<file path="src/rtl/rob_commit_ctrl_pkg.sv">
// Shared ROB commit definitions: geometry, FSM states, mark codes and pointer helpers.
// The ROB itself imports this package so both sides agree on encodings.
package rob_commit_ctrl_pkg;

  localparam int ROB_DEPTH = 64;
  localparam int PTR_W     = $clog2(ROB_DEPTH);
  localparam int PREG_W    = 6;
  localparam int EXC_W     = 6;
  localparam int COMMIT_W  = 4;

  typedef enum logic [1:0] {
    ST_RUN   = 2'd0,
    ST_FLUSH = 2'd1,
    ST_EXC   = 2'd2
  } state_e;

  typedef enum logic [1:0] {
    MARK_NORMAL = 2'b00,
    MARK_BREAK  = 2'b01,
    MARK_START  = 2'b10
  } mark_e;

  localparam logic [EXC_W-1:0] EXC_NONE = '0;

  // Pointers carry an extra wrap bit so full and empty are distinguishable.
  typedef logic [PTR_W:0] ptr_t;

  function automatic ptr_t ptr_add(input ptr_t p, input logic [2:0] n);
    return p + ptr_t'(n);
  endfunction

endpackage

</file>
<file path="src/rtl/rob_commit_ctrl_if.sv">
// Bundle between the ROB (master: head window, tail, exception ack) and the commit controller (slave).
interface rob_commit_ctrl_if;
  import rob_commit_ctrl_pkg::*;

  logic [PTR_W:0]          TailPtr;
  logic [COMMIT_W-1:0]     WinValid;
  logic [COMMIT_W-1:0]     WinReady;
  logic [4*EXC_W-1:0]      WinExc;
  logic [7:0]              WinMark;
  logic [COMMIT_W-1:0]     WinHasDst;
  logic [4*PREG_W-1:0]     WinPreg;
  logic                    ExcAck;

  logic [PTR_W:0]          HeadPtr;
  logic [2:0]              RetireCnt;
  logic                    RetireReg1Able, RetireReg2Able, RetireReg3Able, RetireReg4Able;
  logic [PREG_W-1:0]       RetireReg1Addr, RetireReg2Addr, RetireReg3Addr, RetireReg4Addr;
  logic                    FlushReq;
  logic [PTR_W:0]          FlushPtr;
  logic                    ExcReq;
  logic [EXC_W-1:0]        ExcCode;
  logic [PTR_W-1:0]        ExcPtr;

  modport master (
    output TailPtr, WinValid, WinReady, WinExc, WinMark, WinHasDst, WinPreg, ExcAck,
    input  HeadPtr, RetireCnt,
           RetireReg1Able, RetireReg2Able, RetireReg3Able, RetireReg4Able,
           RetireReg1Addr, RetireReg2Addr, RetireReg3Addr, RetireReg4Addr,
           FlushReq, FlushPtr, ExcReq, ExcCode, ExcPtr
  );

  modport slave (
    input  TailPtr, WinValid, WinReady, WinExc, WinMark, WinHasDst, WinPreg, ExcAck,
    output HeadPtr, RetireCnt,
           RetireReg1Able, RetireReg2Able, RetireReg3Able, RetireReg4Able,
           RetireReg1Addr, RetireReg2Addr, RetireReg3Addr, RetireReg4Addr,
           FlushReq, FlushPtr, ExcReq, ExcCode, ExcPtr
  );

endinterface

</file>
<file path="src/rtl/rob_commit_ctrl_select.sv">
// Combinational head-window scan: finds the in-order run of committable slots and
// reports whether the run ended on a BREAK entry or on a faulting entry.
module rob_commit_ctrl_select
  import rob_commit_ctrl_pkg::*;
(
  input  ptr_t                occupancy,
  input  logic [COMMIT_W-1:0] win_valid,
  input  logic [COMMIT_W-1:0] win_ready,
  input  logic [4*EXC_W-1:0]  win_exc,
  input  logic [7:0]          win_mark,
  output logic [COMMIT_W-1:0] commit_mask,
  output logic [2:0]          commit_cnt,
  output logic                break_hit,
  output logic                exc_hit,
  output logic [1:0]          exc_slot
);

  logic scan_open;

  always_comb begin
    commit_mask = '0;
    commit_cnt  = '0;
    break_hit   = 1'b0;
    exc_hit     = 1'b0;
    exc_slot    = '0;
    scan_open   = 1'b1;
    for (int i = 0; i < COMMIT_W; i++) begin
      if (scan_open) begin
        if ((ptr_t'(i) < occupancy) && win_valid[i] && win_ready[i]) begin
          if (win_exc[i*EXC_W +: EXC_W] != EXC_NONE) begin
            exc_hit   = 1'b1;
            exc_slot  = 2'(i);
            scan_open = 1'b0;
          end else begin
            commit_mask[i] = 1'b1;
            commit_cnt     = commit_cnt + 3'd1;
            // A BREAK commits itself but closes the window for younger entries.
            if (win_mark[2*i +: 2] == MARK_BREAK) begin
              break_hit = 1'b1;
              scan_open = 1'b0;
            end
          end
        end else begin
          scan_open = 1'b0;
        end
      end
    end
  end

endmodule

</file>
<file path="src/rtl/rob_commit_ctrl.sv">
// In-order ROB commit controller: retires up to four entries per cycle, advances the head,
// and sequences flushes for BREAK entries and for acknowledged exceptions.
module rob_commit_ctrl
  import rob_commit_ctrl_pkg::*;
(
  input  logic             Clk,
  input  logic             Rest,
  rob_commit_ctrl_if.slave bus
);

  state_e                           state_q, state_d;
  ptr_t                             head_q, head_d;
  logic [2:0]                       retire_cnt_q, retire_cnt_d;
  logic [COMMIT_W-1:0]              able_q, able_d;
  logic [COMMIT_W-1:0][PREG_W-1:0]  addr_q, addr_d;
  logic                             flush_req_q, flush_req_d;
  ptr_t                             flush_ptr_q, flush_ptr_d;
  logic                             exc_req_q, exc_req_d;
  logic [EXC_W-1:0]                 exc_code_q, exc_code_d;
  logic [PTR_W-1:0]                 exc_ptr_q, exc_ptr_d;

  ptr_t                occupancy;
  ptr_t                exc_abs;
  logic [COMMIT_W-1:0] commit_mask;
  logic [2:0]          commit_cnt;
  logic                break_hit;
  logic                exc_hit;
  logic [1:0]          exc_slot;

  assign occupancy = bus.TailPtr - head_q;
  assign exc_abs   = head_q + ptr_t'(exc_slot);

  rob_commit_ctrl_select u_select (
    .occupancy   (occupancy),
    .win_valid   (bus.WinValid),
    .win_ready   (bus.WinReady),
    .win_exc     (bus.WinExc),
    .win_mark    (bus.WinMark),
    .commit_mask (commit_mask),
    .commit_cnt  (commit_cnt),
    .break_hit   (break_hit),
    .exc_hit     (exc_hit),
    .exc_slot    (exc_slot)
  );

  always_ff @(posedge Clk) begin
    if (Rest) begin
      state_q      <= ST_RUN;
      head_q       <= '0;
      retire_cnt_q <= '0;
      able_q       <= '0;
      addr_q       <= '0;
      flush_req_q  <= 1'b0;
      flush_ptr_q  <= '0;
      exc_req_q    <= 1'b0;
      exc_code_q   <= '0;
      exc_ptr_q    <= '0;
    end else begin
      state_q      <= state_d;
      head_q       <= head_d;
      retire_cnt_q <= retire_cnt_d;
      able_q       <= able_d;
      addr_q       <= addr_d;
      flush_req_q  <= flush_req_d;
      flush_ptr_q  <= flush_ptr_d;
      exc_req_q    <= exc_req_d;
      exc_code_q   <= exc_code_d;
      exc_ptr_q    <= exc_ptr_d;
    end
  end

  always_comb begin
    state_d = state_q;
    unique case (state_q)
      ST_RUN: begin
        if (break_hit)    state_d = ST_FLUSH;
        else if (exc_hit) state_d = ST_EXC;
      end
      ST_FLUSH: state_d = ST_RUN;
      ST_EXC:   if (bus.ExcAck) state_d = ST_FLUSH;
      default:  state_d = ST_RUN;
    endcase
  end

  always_comb begin
    head_d       = head_q;
    retire_cnt_d = '0;
    able_d       = '0;
    addr_d       = '0;
    flush_req_d  = 1'b0;
    flush_ptr_d  = flush_ptr_q;
    exc_req_d    = exc_req_q;
    exc_code_d   = exc_code_q;
    exc_ptr_d    = exc_ptr_q;
    unique case (state_q)
      ST_RUN: begin
        head_d       = ptr_add(head_q, commit_cnt);
        retire_cnt_d = commit_cnt;
        // Committed slots are always a prefix, so retire port k maps to window slot k.
        for (int k = 0; k < COMMIT_W; k++) begin
          if (commit_mask[k]) begin
            able_d[k] = bus.WinHasDst[k];
            addr_d[k] = bus.WinPreg[k*PREG_W +: PREG_W];
          end
        end
        if (exc_hit) begin
          exc_req_d  = 1'b1;
          exc_code_d = bus.WinExc[exc_slot*EXC_W +: EXC_W];
          exc_ptr_d  = exc_abs[PTR_W-1:0];
        end
      end
      ST_FLUSH: begin
        // Head already sits on the first squashed entry (past the BREAK, or on the faulting one).
        flush_req_d = 1'b1;
        flush_ptr_d = head_q;
      end
      ST_EXC: begin
        if (bus.ExcAck) exc_req_d = 1'b0;
      end
      default: ;
    endcase
  end

  assign bus.HeadPtr        = head_q;
  assign bus.RetireCnt      = retire_cnt_q;
  assign bus.RetireReg1Able = able_q[0];
  assign bus.RetireReg2Able = able_q[1];
  assign bus.RetireReg3Able = able_q[2];
  assign bus.RetireReg4Able = able_q[3];
  assign bus.RetireReg1Addr = addr_q[0];
  assign bus.RetireReg2Addr = addr_q[1];
  assign bus.RetireReg3Addr = addr_q[2];
  assign bus.RetireReg4Addr = addr_q[3];
  assign bus.FlushReq       = flush_req_q;
  assign bus.FlushPtr       = flush_ptr_q;
  assign bus.ExcReq         = exc_req_q;
  assign bus.ExcCode        = exc_code_q;
  assign bus.ExcPtr         = exc_ptr_q;

endmodule

</file>
<file path="src/flat_wrapper.sv">
// flat-port wrapper written by rule: the top's interface ports become plain ports
module rob_commit_ctrl_flat import rob_commit_ctrl_pkg::*;
  (Clk, Rest, bus_TailPtr, bus_WinValid, bus_WinReady, bus_WinExc, bus_WinMark, bus_WinHasDst, bus_WinPreg, bus_ExcAck, bus_HeadPtr, bus_RetireCnt, bus_RetireReg1Able, bus_RetireReg2Able, bus_RetireReg3Able, bus_RetireReg4Able, bus_RetireReg1Addr, bus_RetireReg2Addr, bus_RetireReg3Addr, bus_RetireReg4Addr, bus_FlushReq, bus_FlushPtr, bus_ExcReq, bus_ExcCode, bus_ExcPtr);
  rob_commit_ctrl_if bus_i ();
  input  logic Clk;
  input  logic Rest;
  input wire logic [$bits(bus_i.TailPtr)-1:0] bus_TailPtr;
  input wire logic [$bits(bus_i.WinValid)-1:0] bus_WinValid;
  input wire logic [$bits(bus_i.WinReady)-1:0] bus_WinReady;
  input wire logic [$bits(bus_i.WinExc)-1:0] bus_WinExc;
  input wire logic [$bits(bus_i.WinMark)-1:0] bus_WinMark;
  input wire logic [$bits(bus_i.WinHasDst)-1:0] bus_WinHasDst;
  input wire logic [$bits(bus_i.WinPreg)-1:0] bus_WinPreg;
  input wire logic [$bits(bus_i.ExcAck)-1:0] bus_ExcAck;
  output wire logic [$bits(bus_i.HeadPtr)-1:0] bus_HeadPtr;
  output wire logic [$bits(bus_i.RetireCnt)-1:0] bus_RetireCnt;
  output wire logic [$bits(bus_i.RetireReg1Able)-1:0] bus_RetireReg1Able;
  output wire logic [$bits(bus_i.RetireReg2Able)-1:0] bus_RetireReg2Able;
  output wire logic [$bits(bus_i.RetireReg3Able)-1:0] bus_RetireReg3Able;
  output wire logic [$bits(bus_i.RetireReg4Able)-1:0] bus_RetireReg4Able;
  output wire logic [$bits(bus_i.RetireReg1Addr)-1:0] bus_RetireReg1Addr;
  output wire logic [$bits(bus_i.RetireReg2Addr)-1:0] bus_RetireReg2Addr;
  output wire logic [$bits(bus_i.RetireReg3Addr)-1:0] bus_RetireReg3Addr;
  output wire logic [$bits(bus_i.RetireReg4Addr)-1:0] bus_RetireReg4Addr;
  output wire logic [$bits(bus_i.FlushReq)-1:0] bus_FlushReq;
  output wire logic [$bits(bus_i.FlushPtr)-1:0] bus_FlushPtr;
  output wire logic [$bits(bus_i.ExcReq)-1:0] bus_ExcReq;
  output wire logic [$bits(bus_i.ExcCode)-1:0] bus_ExcCode;
  output wire logic [$bits(bus_i.ExcPtr)-1:0] bus_ExcPtr;
  assign bus_i.TailPtr = bus_TailPtr;
  assign bus_i.WinValid = bus_WinValid;
  assign bus_i.WinReady = bus_WinReady;
  assign bus_i.WinExc = bus_WinExc;
  assign bus_i.WinMark = bus_WinMark;
  assign bus_i.WinHasDst = bus_WinHasDst;
  assign bus_i.WinPreg = bus_WinPreg;
  assign bus_i.ExcAck = bus_ExcAck;
  assign bus_HeadPtr = bus_i.HeadPtr;
  assign bus_RetireCnt = bus_i.RetireCnt;
  assign bus_RetireReg1Able = bus_i.RetireReg1Able;
  assign bus_RetireReg2Able = bus_i.RetireReg2Able;
  assign bus_RetireReg3Able = bus_i.RetireReg3Able;
  assign bus_RetireReg4Able = bus_i.RetireReg4Able;
  assign bus_RetireReg1Addr = bus_i.RetireReg1Addr;
  assign bus_RetireReg2Addr = bus_i.RetireReg2Addr;
  assign bus_RetireReg3Addr = bus_i.RetireReg3Addr;
  assign bus_RetireReg4Addr = bus_i.RetireReg4Addr;
  assign bus_FlushReq = bus_i.FlushReq;
  assign bus_FlushPtr = bus_i.FlushPtr;
  assign bus_ExcReq = bus_i.ExcReq;
  assign bus_ExcCode = bus_i.ExcCode;
  assign bus_ExcPtr = bus_i.ExcPtr;
  rob_commit_ctrl u_core (.Clk(Clk), .Rest(Rest), .bus(bus_i));
endmodule
</file>
<file path="config.mk">
export PLATFORM = ihp-sg13g2
export DESIGN_NAME = rob_commit_ctrl_flat
export DESIGN_NICKNAME = d
export VERILOG_FILES = /design/src/rtl/rob_commit_ctrl_pkg.sv /design/src/rtl/rob_commit_ctrl_if.sv /design/src/rtl/rob_commit_ctrl_select.sv /design/src/rtl/rob_commit_ctrl.sv /design/src/flat_wrapper.sv
export SDC_FILE = /design/constraint.sdc
export NUM_CORES = 1
export LEC_CHECK = 0
export BUFFER_PORTS_ARGS = -buffer_cell sg13g2_buf_2
export CELL_PAD_IN_SITES_DETAIL_PLACEMENT = 0
export CELL_PAD_IN_SITES_GLOBAL_PLACEMENT = 1
export CORE_ASPECT_RATIO = 1.4
export CORE_MARGIN = 24
export CORE_UTILIZATION = 39
export CTS_CLUSTER_DIAMETER = 200
export DETAILED_ROUTE_END_ITERATION = 8
export PLACE_DENSITY = 0.87
export SLEW_MARGIN = 25
export SYNTH_ARGS = -nofsm -noshare
export SYNTH_HDL_FRONTEND = slang
export SYNTH_SLANG_ARGS = --single-unit
</file>
<file path="constraint.sdc">
create_clock -name Clk -period 2.5 [get_ports Clk]
set_input_delay 0.75 -clock Clk [delete_from_list [all_inputs] [get_ports Clk]]
set_output_delay 0.75 -clock Clk [all_outputs]
set_load 0.01 [all_outputs]
</file>
-- Word-level counts from Yosys, hierarchy flattened
Cells that the tools add are included.
- register bits: 61
- bits of input ports: 78
- output and inout port bits: 59
- word-level logic and storage cells: 140
- $add $sub $neg: 6
- multipliers: 1
- $lt $le $gt $ge: 4
- eq/ne operators: 9
- shift-type cells: 1
- multiplexer cells: 76
- bitwise operators: 5
- reductions and logical operators: 22
- operator list (kind ; number):
    1-bit 2-to-1 mux ; 56
    3-bit 2-to-1 mux ; 9
    6-bit nonzero test ; 4
    24-bit by 6-bit indexed part select with 6-bit output ; 1
    2-bit 2-to-1 mux ; 9
    1-bit by 7-bit < comparator with 1-bit output, first input constant ; 2
    2-bit by 7-bit < comparator with 1-bit output, first input constant ; 2
    3-bit OR reduction ; 4
    2-bit by 1-bit equality test with 1-bit output, second input constant ; 5
    3-bit by 1-bit adder with 3-bit output, second input constant ; 3
    1-bit logical AND ; 8
    7-bit by 3-bit adder with 7-bit output ; 1
    7-bit subtractor ; 1
    6-bit by 2-bit adder with 6-bit output ; 1
    1-bit inverter ; 5
    2-bit by 2-bit multiplier with 4-bit output, second input constant ; 1
    2-bit case mux with 2 select lines ; 1
    2-bit AND reduction ; 2
    3-bit by 1-bit inequality test with 1-bit output, second input constant ; 1
    3-bit AND reduction ; 1
    2-bit equality test, second input constant ; 1
    2-bit zero test ; 1
    2-bit by 1-bit inequality test with 1-bit output, second input constant ; 1
    2-bit inequality test, second input constant ; 1
    3 further kinds ; 3

-- Logic depth before layout (Yosys ltp)
Gate-level depths: netlist of run 1.
- depth in word-level cells: 19
- depth in mapped cells: 12
- depth with buffers taken out: 10

-- By module
From an unflattened synthesis of run 1, not the netlist that was laid out.
- cells, all modules: 341
- area, all modules: 5795.1 µm²
- modules (own cells, without submodules) (module ; instances ; cells each ; area each (µm²) ; sequential area each (µm²)):
    rob_commit_ctrl ; 1 ; 279 ; 5218.1 ; 2988.3
    rob_commit_ctrl_select ; 1 ; 62 ; 577.0 ; 0.0

-- Worst setup path before layout of run 1
Ideal clock, no wire load.
- path type: in2reg
- start: input bus_TailPtr[1]
- end: register u_core.able_q[2]
- arrival time: 2.157 ns
- setup slack: 0.227 ns
- cell stages on the path: 11
- buffers on the path: 1
- cells stage by stage: nand2b_2 > a221oi_1 > o21ai_1 > and3_1 > o21ai_1 > nand2_2 > nor3_2 > nor2b_2 > and2_1 > buf_2 > and2_1
- longest elaborated chain between the ends: 9
- elaborated cells on any way between the ends: 17
- classes of those cells: add/sub: 1; order compare: 3; mux: 5; bitwise: 1; reduce/logical: 7
- ends and longest elaborated chain (item ; RTL line ; source):
    start: declaration ; flat_wrapper.sv:7 ; input wire logic [$bits(bus_i.TailPtr)-1:0] bus_TailPtr;
    7-bit subtractor * ; rob_commit_ctrl.sv:30 ; assign occupancy = bus.TailPtr - head_q;
    1-bit by 7-bit < comparator with 1-bit output ; rob_commit_ctrl_select.sv:29 ; if ((ptr_t'(i) < occupancy) && win_valid[i] && win_ready[i]) begin
    1-bit logical AND (2 in a row) ; rob_commit_ctrl_select.sv:29 ;
    1-bit 2-to-1 mux ; rob_commit_ctrl_select.sv:29 ;
    1-bit 2-to-1 mux ; rob_commit_ctrl_select.sv:28 ; if (scan_open) begin
    1-bit 2-to-1 mux * ; rob_commit_ctrl_select.sv:28 ;
    1-bit inverter (no source line) * ; -- ;
    3-bit OR reduction (no source line) * ; -- ;
    end signal: assignment ; rob_commit_ctrl.sv:62 ; able_q <= able_d;
    end: declaration ; rob_commit_ctrl.sv:14 ; logic [COMMIT_W-1:0] able_q, able_d;
Mark *: on every way between the ends. The rest lies on a longest branch, timed or not.
A chain may end at the register's enable or synchronous reset.

-- Worst setup path after layout of run 1
- start: input bus_WinExc[2]
- end: register u_core.exc_code_q[5] (netlist: u_core.bus.ExcCode[5])
- longest elaborated chain between the ends: 13
- elaborated cells on any way between the ends: 26
- classes of those cells: mul: 1; shift: 1; mux: 22; reduce/logical: 2
- ends and longest elaborated chain (item ; RTL line ; source):
    start: declaration ; flat_wrapper.sv:10 ; input wire logic [$bits(bus_i.WinExc)-1:0] bus_WinExc;
    6-bit nonzero test * ; rob_commit_ctrl_select.sv:30 ; if (win_exc[i*EXC_W +: EXC_W] != EXC_NONE) begin
    parallel branches: the longest is 12 deep, another holds 2-bit by 2-bit multiplier with 4-bit output ; -- ;
    end signal: assignment ; rob_commit_ctrl.sv:67 ; exc_code_q <= exc_code_d;
    end: declaration ; rob_commit_ctrl.sv:19 ; logic [EXC_W-1:0] exc_code_q, exc_code_d;
Mark *: on every way between the ends.

==> results of run 1 <==
-- per-layer routing --
metal / share of wire (%) / vias up
Metal5: 0 / -
Metal4: 3.3 / 0
Metal3: 40 / 88
Metal2: 57 / 1424
Metal1: - / 1737
-- final cells by class --
class | count | area [um^2]
fillers | 853 | 6436
clock buffers | 17 | 749.3
multi-input cells | 277 | 2760
repair buffers | 173 | 1504
inverters | 12 | 65.32
flip-flops and latches | 61 | 2988
tie cells | 61 | 442.7
clock inverters | 3 | 16.33
-- worst max-delay path: cells and delay by family --
kind / cells / cell delay (ns)
and+or+nand+nor: 5 / 0.86
buffers and inverters: 3 / 0.44
AOI/OAI and AO/OA: 3 / 0.37
-- sequential cells by signal, indices dropped and copies added, names as in the netlist --
register / count
u_core.state_q: 2
u_core.bus.HeadPtr: 7
u_core.bus.FlushReq: 1
u_core.bus.ExcPtr: 6
u_core.bus.RetireReg2Addr: 6
u_core.bus.RetireReg1Addr: 6
u_core.bus.ExcCode: 6
u_core.able_q: 4
u_core.bus.ExcReq: 1
u_core.bus.RetireReg3Addr: 6
u_core.bus.RetireCnt: 3
u_core.bus.FlushPtr: 7
u_core.bus.RetireReg4Addr: 6
-- worst paths after layout --
kind | endpoint
worst max-delay path | u_core.bus.ExcCode[5]
worst min-delay path | u_core.bus.FlushPtr[3]
worst max register to register | u_core.bus.ExcCode[5]
worst min register to register | u_core.bus.FlushPtr[3]
-- power by group through the flow --
stage,logic (mW),registers [mW],clock network [mW]
after CTS,0.137,1.35,1.33
after global placement,0.134,1.36,0
after global routing,0.156,1.35,1.37
final,0.139,1.35,1.31
after detailed placement,0.137,1.36,0
after floorplan,0.0596,1.36,0
-- layout by cell type (no fill, tap or decap) --
| cell type | Yosys | routed |
|---|---|---|
| xnor2_1 | 12 | 12 |
| nor3_1 | 8 | 8 |
| inv_1 | 12 | 15 |
| nor2b_1 | 8 | 8 |
| and3_1 | 6 | 6 |
| mux2_1 | 1 | 1 |
| o21ai_1 | 29 | 29 |
| nor2_1 | 22 | 22 |
| nor3_2 | 1 | 1 |
| dfrbpq_1 | 61 | 61 |
| a22oi_1 | 1 | 1 |
| or3_1 | 1 | 1 |
| nand2b_2 | 1 | 1 |
| nand3_1 | 8 | 8 |
| buf_1 | 10 | 36 |
| nand3b_1 | 5 | 5 |
| nand2_2 | 1 | 1 |
| and2_1 | 38 | 38 |
| nand2b_1 | 14 | 14 |
| or4_1 | 2 | 2 |
| nor4_2 | 1 | 1 |
| buf_8 | 2 | 1 |
| a221oi_1 | 15 | 15 |
| tiehi | 1 | 61 |
| nor2b_2 | 2 | 2 |
| or2_1 | 10 | 10 |
| nand4_1 | 2 | 2 |
| nand2_1 | 30 | 30 |
| buf_2 | 1 | 137 |
| nor4_1 | 10 | 10 |
| and4_1 | 1 | 1 |
| buf_16 | 0 | 16 |
| a21o_1 | 11 | 11 |
| xor2_1 | 5 | 5 |
| a21oi_1 | 32 | 32 |
-- per-stage QoR --
stage                     hold WS, ns  power (mW)  util (%)  cell area [um^2]  setup TNS (ns)
after global placement         0.2865       1.491     51.82              7753        -0.06919
after floorplan                0.2985       1.419         -              6385               0
final                          0.2971       2.797     56.99              8526               0
after global routing           0.3161       2.873     56.99              8526               0
after CTS                      0.2990       2.816     56.94              8519               0
after detailed placement       0.2906       1.494     51.82              7753         -0.5715
-- logic make-up after synthesis --
group           synth area share (%)
other cells                   0.1220
simple gates                   26.44
xor+xnor                       4.148
mux                           0.3050
flops                          50.23
compound gates                 15.49
buf+inv                        3.263
==> run_results.csv, run 1 <==
group,metric,value,unit
power,pwr-share-clk,46.9,%
worst_setup_path,max_stage_delay,0.27,ns
die,die_area,29580,um^2
placement,dp.final_hpwl,13350,um
detailed_routing,route.metal4.wl,520,um
sta,finalSetupViolations,0,
worst_setup_path,crit_path_end_kind,"flip-flop",
sta,worst_pin_slew,0.3572,ns
sta,finalCritPeriodShare,90.61,%
sta,worst_slew_margin_rel,85.75,%
power,comb_power_share,5.0,%
flow_run,max-cap-violations,0,
yosys,syn_inst,364,
worst_setup_path,crit_path_start_kind,"input pin",
cells_and_area,final_cells,604,
die,core.rowCount,38,
global_routing,grt_max_degree,17,
global_routing,grtUsageTotal,7.367,%
die,tap_cells,0,
placement,post-place-ws,-0.1403,ns
cts,clockBufferDepth,2,
detailed_routing,post_drt_wl_per_cell,26.23,um
worst_setup_path,critical_path.slowest_cell,"nor4_1",
yosys,post_synth.cell_area_avg,16.34,um^2
sta,setup_repair_after_global_routing_missed_its_margin,"no",
detailed_routing,drt-pass1-iter-count,4,
detailed_routing,detail-route-antenna-nets,0,
yosys,synth_top_area_share,50.23,%
detailed_routing,num_vias,3249,
sta,skew,0.007775,ns
power,power.share.switching,15.53,%
detailed_routing,drcViolationCount,0,
min_path,timing.hold.worst_path_depth,2,
detailed_routing,route.final.wire_length,15840,um
detailed_routing,metal3_length,6317,um
yosys,post-synth-top-count-cell,"dfrbpq_1",
yosys,syn_area,5949,um^2
worst_setup_path,crit_chain,"buf_2 > nor4_1 > nand2_1 > or2_1 > nor4_1 > nand2b_1 > a221oi_1 > buf_1 > buf_1 > o21ai_1 > a21oi_1",
detailed_routing,detailedRoute.firstIterationViolations,216,
global_routing,grt_antenna_before_repair,0,
cts,cts_tree,"done",
detailed_routing,vias_per_cell,5.379,
yosys,yosysUniqueCellTypes,34,
worst_setup_path,reg2reg_depth,11,
sta,pins_over_their_fanout_limit,1,
global_routing,first_global_vias,3341,
min_path,holdCritStartpoint,"u_core.bus.FlushPtr[3]",
die,floorplan.core_area,14960,um^2
power,p_switching,0.4342,mW
die,starting_utilization_of_the_core_area,39.76,%
yosys,yosys_register_bits,61,
power,share_seq_of_total_power,48.2,%
cells_and_area,final_net_count,681,
min_path,worst_hold_path_type,"flip-flop to flip-flop",
worst_setup_path,rrSetupSlack,0.43,ns
power,power_density,328.0,nW/um^2
sta,post-route-min-period,2.265,ns
global_routing,total_global_routing_overflow,0,
placement,numPortBuffers,136,
power,p_int,2.362,mW
power,vdd.ir_drop.worst,0.004088,V
cells_and_area,synthToLayoutAreaGrowth,43.31,%
sta,final-max-slew-violation-count,0,
cts,clk_root_buffer_cell,"buf_8",
sta,max_freq,441.5,MHz
cts,numCtsBuffers,17,
power,total_leakage_power,450.3,nW
cts,cts.repair.resized,0,
worst_setup_path,critical_path.reg2reg.startpoint,"u_core.bus.HeadPtr[0]",
yosys,ys_top_cells_by_area,"dfrbpq_1 50%, and2_1 5.8%, a21oi_1 4.9%, o21ai_1 4.4%, a221oi_1 3.7%",
die,floorplan.die.width,152.4,um
detailed_routing,routed_metal2_length,9005,um
global_routing,busiest_layer,"Metal2",
yosys,netlist_top_cells_count,"61 x dfrbpq_1, 38 x and2_1, 32 x a21oi_1",
placement,gp_congestion,0.5893,
cts,ctsHoldBuffers,0,
die,die_h,194.1,um
cells_and_area,antenna-diode-count,0,
cts,cts.repair_timing.setup_buffer_count,0,
worst_setup_path,timing.critical_path.arrival,2.43,ns
cts,clk-insertion-delay-late,0.29,ns
cts,clock_sink_count,61,
yosys,synth_top_area_cell,"dfrbpq_1",
yosys,primary_ff_master_synth,"dfrbpq_1",
run_status,violations,"fanout limit",
worst_setup_path,critical_path_peak_fanout,8,
cts,h_tree_depth,4,
worst_setup_path,required_time_of_the_critical_path,2.66,ns
sta,fin_ws,0.2348,ns
worst_setup_path,critical_path.startpoint,"bus_WinExc[2]",
sta,finalHoldViolations,0,
die,io_pins,137,
global_routing,grt_pass1_wl,23870,um
global_routing,gr-usage-metal2,20.44,%
cells_and_area,final_layout_size_suffix_gt1_share,26.49,%
placement,placed_cells,583,
cts,clk_transition_reported_paths,0.03,ns
yosys,ys_seq_area_share,50.23,%
worst_setup_path,criticalPathCategory,"input pin to flip-flop",
global_routing,groute.layer.metal4.usage,0.07880,%
global_routing,gr-usage-metal3,10.33,%
run_status,run_status,"finished with violations",
yosys,synthesis.yosys.warnings,1,
Note: power is estimated with default switching activity, not from simulation.
==> inputs of run 2 (changes only) <==
--- a/config.mk
+++ b/config.mk
@@ -13,7 +13,7 @@
 export CORE_UTILIZATION = 39
 export CTS_CLUSTER_DIAMETER = 200
 export DETAILED_ROUTE_END_ITERATION = 8
-export PLACE_DENSITY = 0.87
+export PLACE_DENSITY = 0.93
 export SLEW_MARGIN = 25
 export SYNTH_ARGS = -nofsm -noshare
 export SYNTH_HDL_FRONTEND = slang
==> run_results.csv, run 2 (synthesis results as in run 1) <==
group,metric,value,unit
cells_and_area,filler_cell_count,849,
detailed_routing,drcViolationCount,0,
worst_setup_path,critical_path.n_buffers_inverters,3,
detailed_routing,detailedRoute.firstIterationViolations,185,
worst_setup_path,timing.critical_path.arrival,2.40,ns
cts,clk_root_buffer_cell,"buf_8",
worst_setup_path,critical_path.startpoint,"bus_TailPtr[3]",
cts,ctsHoldBuffers,0,
die,die_h,194.1,um
power,total_leakage_power,454.0,nW
global_routing,grt_antenna_before_repair,0,
worst_setup_path,critical_path.slowest_cell,"a221oi_1",
cts,cts.repair.resized,0,
die,tap_cells,0,
cells_and_area,most-common-layout-cells,"137 x buf_2, 61 x dfrbpq_1, 61 x tiehi",
cts,h_tree_depth,4,
power,power.share.switching,15.38,%
worst_setup_path,required_time_of_the_critical_path,2.66,ns
cts,clk_transition_reported_paths,0.03,ns
run_status,run_status,"finished with violations",
cells_and_area,final_net_count,671,
power,power_density,329.4,nW/um^2
power,p_switching,0.4300,mW
cts,cts.repair_timing.setup_buffer_count,0,
sta,finalHoldViolations,0,
cts,cts_tree,"done",
min_path,holdCritStartpoint,"u_core.bus.FlushPtr[1]",
power,p_int,2.365,mW
sta,post-route-min-period,2.238,ns
sta,finalSetupViolations,0,
detailed_routing,num_vias,3230,
die,die_area,29580,um^2
placement,dp.final_hpwl,12930,um
cells_and_area,synthToLayoutAreaGrowth,42.63,%
placement,numPortBuffers,136,
worst_setup_path,rrSetupSlack,0.45,ns
die,floorplan.die.width,152.4,um
worst_setup_path,worst_path_dominant_cell_family,"compound AO/OA/AOI/OAI gates",
cts,clock_sink_count,61,
detailed_routing,drt-pass1-iter-count,4,
die,starting_utilization_of_the_core_area,39.76,%
worst_setup_path,critical_path_peak_fanout,6,
cells_and_area,final_common_cell,"buf_2",
die,io_pins,137,
cells_and_area,final_layout_size_suffix_gt1_share,27.27,%
worst_setup_path,crit_path_end_kind,"flip-flop",
global_routing,grt_pass1_wl,22980,um
worst_setup_path,reg2reg_depth,11,
global_routing,grt_max_degree,17,
power,comb_power_share,5.1,%
worst_setup_path,crit_chain,"buf_2 > xnor2_1 > nand3_1 > a21o_1 > a221oi_1 > o21ai_1 > and2_1 > a221oi_1 > buf_2 > buf_1 > o21ai_1 > a21oi_1",
power,total_power,2.795,mW
flow_run,max-cap-violations,0,
global_routing,first_global_vias,3187,
placement,gp_congestion,0.6024,
sta,max_freq,446.8,MHz
sta,setup_tns,0,ns
worst_setup_path,r2r_end,"u_core.bus.ExcPtr[5]",
power,share_seq_of_total_power,48.2,%
cts,clk-insertion-delay-late,0.29,ns
sta,pins_over_their_fanout_limit,1,
worst_setup_path,crit_path_end,"u_core.bus.ExcPtr[5]",
detailed_routing,route.final.wire_length,15520,um
die,core.rowCount,38,
worst_setup_path,crit_path_start_kind,"input pin",
cts,numCtsBuffers,17,
sta,worst_slew_margin_rel,86.85,%
sta,worst_pin_slew,0.3298,ns
global_routing,grtUsageTotal,7.135,%
sta,setup_repair_after_global_routing_missed_its_margin,"no",
sta,finalCritPeriodShare,89.53,%
sta,skew,0.008102,ns
run_status,violations,"fanout limit",
power,vdd.ir_drop.worst,0.003519,V
sta,final-max-slew-violation-count,0,
worst_setup_path,criticalPathCategory,"input pin to flip-flop",
die,floorplan.core_area,14960,um^2
detailed_routing,vias_per_cell,5.438,
worst_setup_path,critical_path.reg2reg.startpoint,"u_core.bus.HeadPtr[0]",
cells_and_area,core_occupancy_in_the_finished_layout,56.72,%
min_path,worst_hold_path_type,"flip-flop to flip-flop",
power,pwr-share-clk,46.8,%
worst_setup_path,max_stage_delay,0.19,ns
cts,clockBufferDepth,2,
global_routing,total_global_routing_overflow,0,
cells_and_area,antenna-diode-count,0,
detailed_routing,post_drt_wl_per_cell,26.13,um
worst_setup_path,critical_path_cell_count,12,
detailed_routing,detail-route-antenna-nets,0,
## run 2: metal layers
metal,part of all wire (%),wire length [um],global-route usage [%]
Metal2,57,8812,20.11
Metal3,40,6154,9.825
Metal4,3.6,557,0
Metal5,0,0,0
## run 2: worst min path at each step
| stage | endpoint | slack [ns] | depth (start not counted) |
|---|---|---|---|
| 6_report | u_core.bus.FlushPtr[1] | 0.30 | 2 |
| 5_1_grt | u_core.bus.FlushPtr[2] | 0.32 | 2 |
| 4_1_cts | u_core.bus.FlushPtr[1] | 0.30 | 2 |
| 3_5_place_dp | u_core.bus.FlushPtr[1] | 0.29 | 2 |
| 3_3_place_gp | u_core.bus.FlushPtr[4] | 0.29 | 2 |
| 2_1_floorplan | u_core.bus.ExcPtr[1] | 0.30 | 2 |
## run 2: power groups by stage
stage / logic (mW) / registers [mW] / clock network (mW)
2_1_floorplan: 0.0596 / 1.36 / 0
3_3_place_gp: 0.135 / 1.36 / 0
3_5_place_dp: 0.138 / 1.36 / 0
4_1_cts: 0.139 / 1.35 / 1.33
5_1_grt: 0.157 / 1.35 / 1.37
6_report: 0.141 / 1.35 / 1.31
## run 2: cell type report
class	count	area (um^2)	area share, %
repair buffers	163	1464	17.25
clock inverters	3	16.33	0.1924
clock buffers	17	749.3	8.830
tie cells	61	442.7	5.217
flip-flops and latches	61	2988	35.21
inverters	12	65.32	0.7697
multi-input cells	277	2760	32.52
## run 2: through the flow
step	instances	area, um^2	worst slack (ns)	hold WS [ns]
6_report	594	8486	0.2617	0.3005
5_1_grt	594	8486	0.1098	0.3179
4_1_cts	594	8486	0.3126	0.2991
3_5_place_dp	574	7720	0.02555	0.2910
3_3_place_gp	574	7720	0.07903	0.2856
2_1_floorplan	424	6385	0.2271	0.2985
## run 2: worst reg2reg max path, stage delays in order, from the launching register on
cell	delay, ns
dfrbpq_1	0.27
nor2b_2	0.19
a221oi_1	0.11
o21ai_1	0.20
a21o_1	0.19
a21o_1	0.18
o21ai_1	0.11
a221oi_1	0.18
buf_2	0.16
buf_1	0.15
o21ai_1	0.10
a21oi_1	0.08
==> inputs of run 3 (changes only) <==
--- a/config.mk
+++ b/config.mk
@@ -6,14 +6,12 @@
 export NUM_CORES = 1
 export LEC_CHECK = 0
 export BUFFER_PORTS_ARGS = -buffer_cell sg13g2_buf_2
-export CELL_PAD_IN_SITES_DETAIL_PLACEMENT = 0
-export CELL_PAD_IN_SITES_GLOBAL_PLACEMENT = 1
 export CORE_ASPECT_RATIO = 1.4
 export CORE_MARGIN = 24
-export CORE_UTILIZATION = 39
+export CORE_UTILIZATION = 50
 export CTS_CLUSTER_DIAMETER = 200
 export DETAILED_ROUTE_END_ITERATION = 8
-export PLACE_DENSITY = 0.93
+export PLACE_DENSITY = 0.92
 export SLEW_MARGIN = 25
 export SYNTH_ARGS = -nofsm -noshare
 export SYNTH_HDL_FRONTEND = slang
==> run_results.csv, run 3 (synthesis results as in run 1) <==
group,metric,value,unit
sta,final-max-slew-violation-count,0,
placement,dp.final_hpwl,13080,um
cts,ctsHoldBuffers,0,
detailed_routing,detail-route-antenna-nets,0,
sta,worst_slew_margin_rel,86.86,%
sta,post-route-min-period,2.206,ns
run_status,violations,"fanout limit",
die,starting_utilization_of_the_core_area,51.75,%
cts,cts_tree,"done",
worst_setup_path,required_time_of_the_critical_path,2.68,ns
worst_setup_path,criticalPathCategory,"input pin to flip-flop",
cells_and_area,antenna-diode-count,0,
power,vdd.ir_drop.worst,0.002975,V
global_routing,grt_max_degree,17,
cts,cts.repair_timing.setup_buffer_count,0,
flow_run,max-cap-violations,0,
sta,pins_over_their_fanout_limit,1,
die,tap_cells,0,
die,floorplan.die.width,140.2,um
detailed_routing,post_drt_wl_per_cell,26.09,um
cells_and_area,most-common-layout-cells,"138 x buf_2, 61 x dfrbpq_1, 61 x tiehi",
cts,cts.repair.resized,0,
min_path,worst_hold_path_type,"flip-flop to flip-flop",
die,floorplan.core_area,11500,um^2
sta,setup_repair_after_global_routing_missed_its_margin,"no",
detailed_routing,drt-pass1-iter-count,4,
cts,clk-insertion-delay-late,0.32,ns
worst_setup_path,crit_path_end_kind,"flip-flop",
detailed_routing,detailedRoute.firstIterationViolations,309,
global_routing,first_global_vias,3265,
cts,h_tree_depth,4,
sta,finalHoldViolations,0,
cts,clockBufferDepth,2,
sta,skew,0.006564,ns
cells_and_area,final_net_count,670,
die,io_pins,137,
placement,dpl_cell_area,7699,um^2
cts,numCtsBuffers,17,
die,core.rowCount,33,
global_routing,total_global_routing_overflow,0,
sta,finalCritPeriodShare,88.25,%
worst_setup_path,critical_path_peak_fanout,7,
placement,numPortBuffers,136,
placement,gp_congestion,0.5862,
sta,worst_pin_slew,0.3294,ns
run_status,run_status,"finished with violations",
worst_setup_path,timing.critical_path.arrival,2.39,ns
die,die_area,24820,um^2
detailed_routing,vias_per_cell,5.621,
global_routing,grt_antenna_before_repair,0,
power,total_power,2.232,mW
detailed_routing,route.final.wire_length,15470,um
power,power_density,275.4,nW/um^2
global_routing,grt_pass1_wl,23100,um
cells_and_area,core_occupancy_in_the_finished_layout,70.52,%
power,total_leakage_power,264.3,nW
detailed_routing,num_vias,3333,
cells_and_area,final_layout_size_suffix_gt1_share,27.32,%
detailed_routing,drcViolationCount,0,
cts,clock_sink_count,61,
cts,clk_transition_reported_paths,0.03,ns
global_routing,grtUsageTotal,8.499,%
cts,clk_root_buffer_cell,"buf_4",
die,die_h,177.1,um
worst_setup_path,crit_path_start_kind,"input pin",
cells_and_area,synthToLayoutAreaGrowth,36.26,%
cells_and_area,filler_cell_count,534,
sta,finalSetupViolations,0,
cells_and_area,final_common_cell,"buf_2",
sta,max_freq,453.2,MHz
cells_and_area,final_area,8107,um^2
==> run 3: cell count changes in the layout (fill, tap and decap cells not counted), sizes merged <==
cell / delta
buf: -1
==> run 3: final cells by class <==
class                   instances  area (um^2)  share of cell area (%)
clock buffers                  17        391.9                   4.834
clock inverters                 3        16.33                  0.2014
inverters                      12        65.32                  0.8057
multi-input cells             277         2760                   34.04
flip-flops and latches         61         2988                   36.86
tie cells                      61        442.7                   5.461
repair buffers                162         1442                   17.79
==> run 3: power breakdown <==
part	switching [mW]	internal [mW]	total, mW
clock	0.266	0.483	0.749
combinational	0.0739	0.0639	0.138
sequential	0.00637	1.34	1.35
==> run 3: path summary, 6_finish.rpt <==
kind / from / end / slack (ns) / cells after the start
worst max-delay path: bus_WinExc[2] / u_core.bus.ExcPtr[2] / 0.29 / 11
worst min-delay path: u_core.bus.FlushPtr[1] / u_core.bus.FlushPtr[1] / 0.30 / 2
worst max register to register: u_core.bus.HeadPtr[3] / u_core.bus.ExcPtr[2] / 0.49 / 11
worst min register to register: u_core.bus.FlushPtr[1] / u_core.bus.FlushPtr[1] / 0.30 / 2
==> run 3: through the flow <==
step / std cells / hold WS [ns] / worst slack, ns / setup TNS, ns
6_report: 593 / 0.3029 / 0.2936 / 0
3_3_place_gp: 573 / 0.2850 / 0.09359 / 0
2_1_floorplan: 424 / 0.2985 / 0.2271 / 0
4_1_cts: 593 / 0.3047 / 0.3108 / 0
3_5_place_dp: 573 / 0.2957 / -0.01683 / -0.02658
5_1_grt: 593 / 0.3195 / 0.1367 / 0
==> run 3: critical path, cell delays in order <==
cell	delay (ns)
buf_2	0.06
nor4_1	0.23
nand2_1	0.14
or2_1	0.18
nor4_1	0.22
nand2b_1	0.12
a221oi_1	0.19
buf_2	0.16
buf_1	0.16
nor2_1	0.07
nor3_1	0.11
==> run 3: routing by layer <==
layer   GRT usage, %  vias to the layer above  wire, um
Metal1             -                     1715         -
Metal4        0.2063                        0       811
Metal3         12.39                      159      6489
Metal5             0                        -         0
Metal2         22.66                     1459      8171
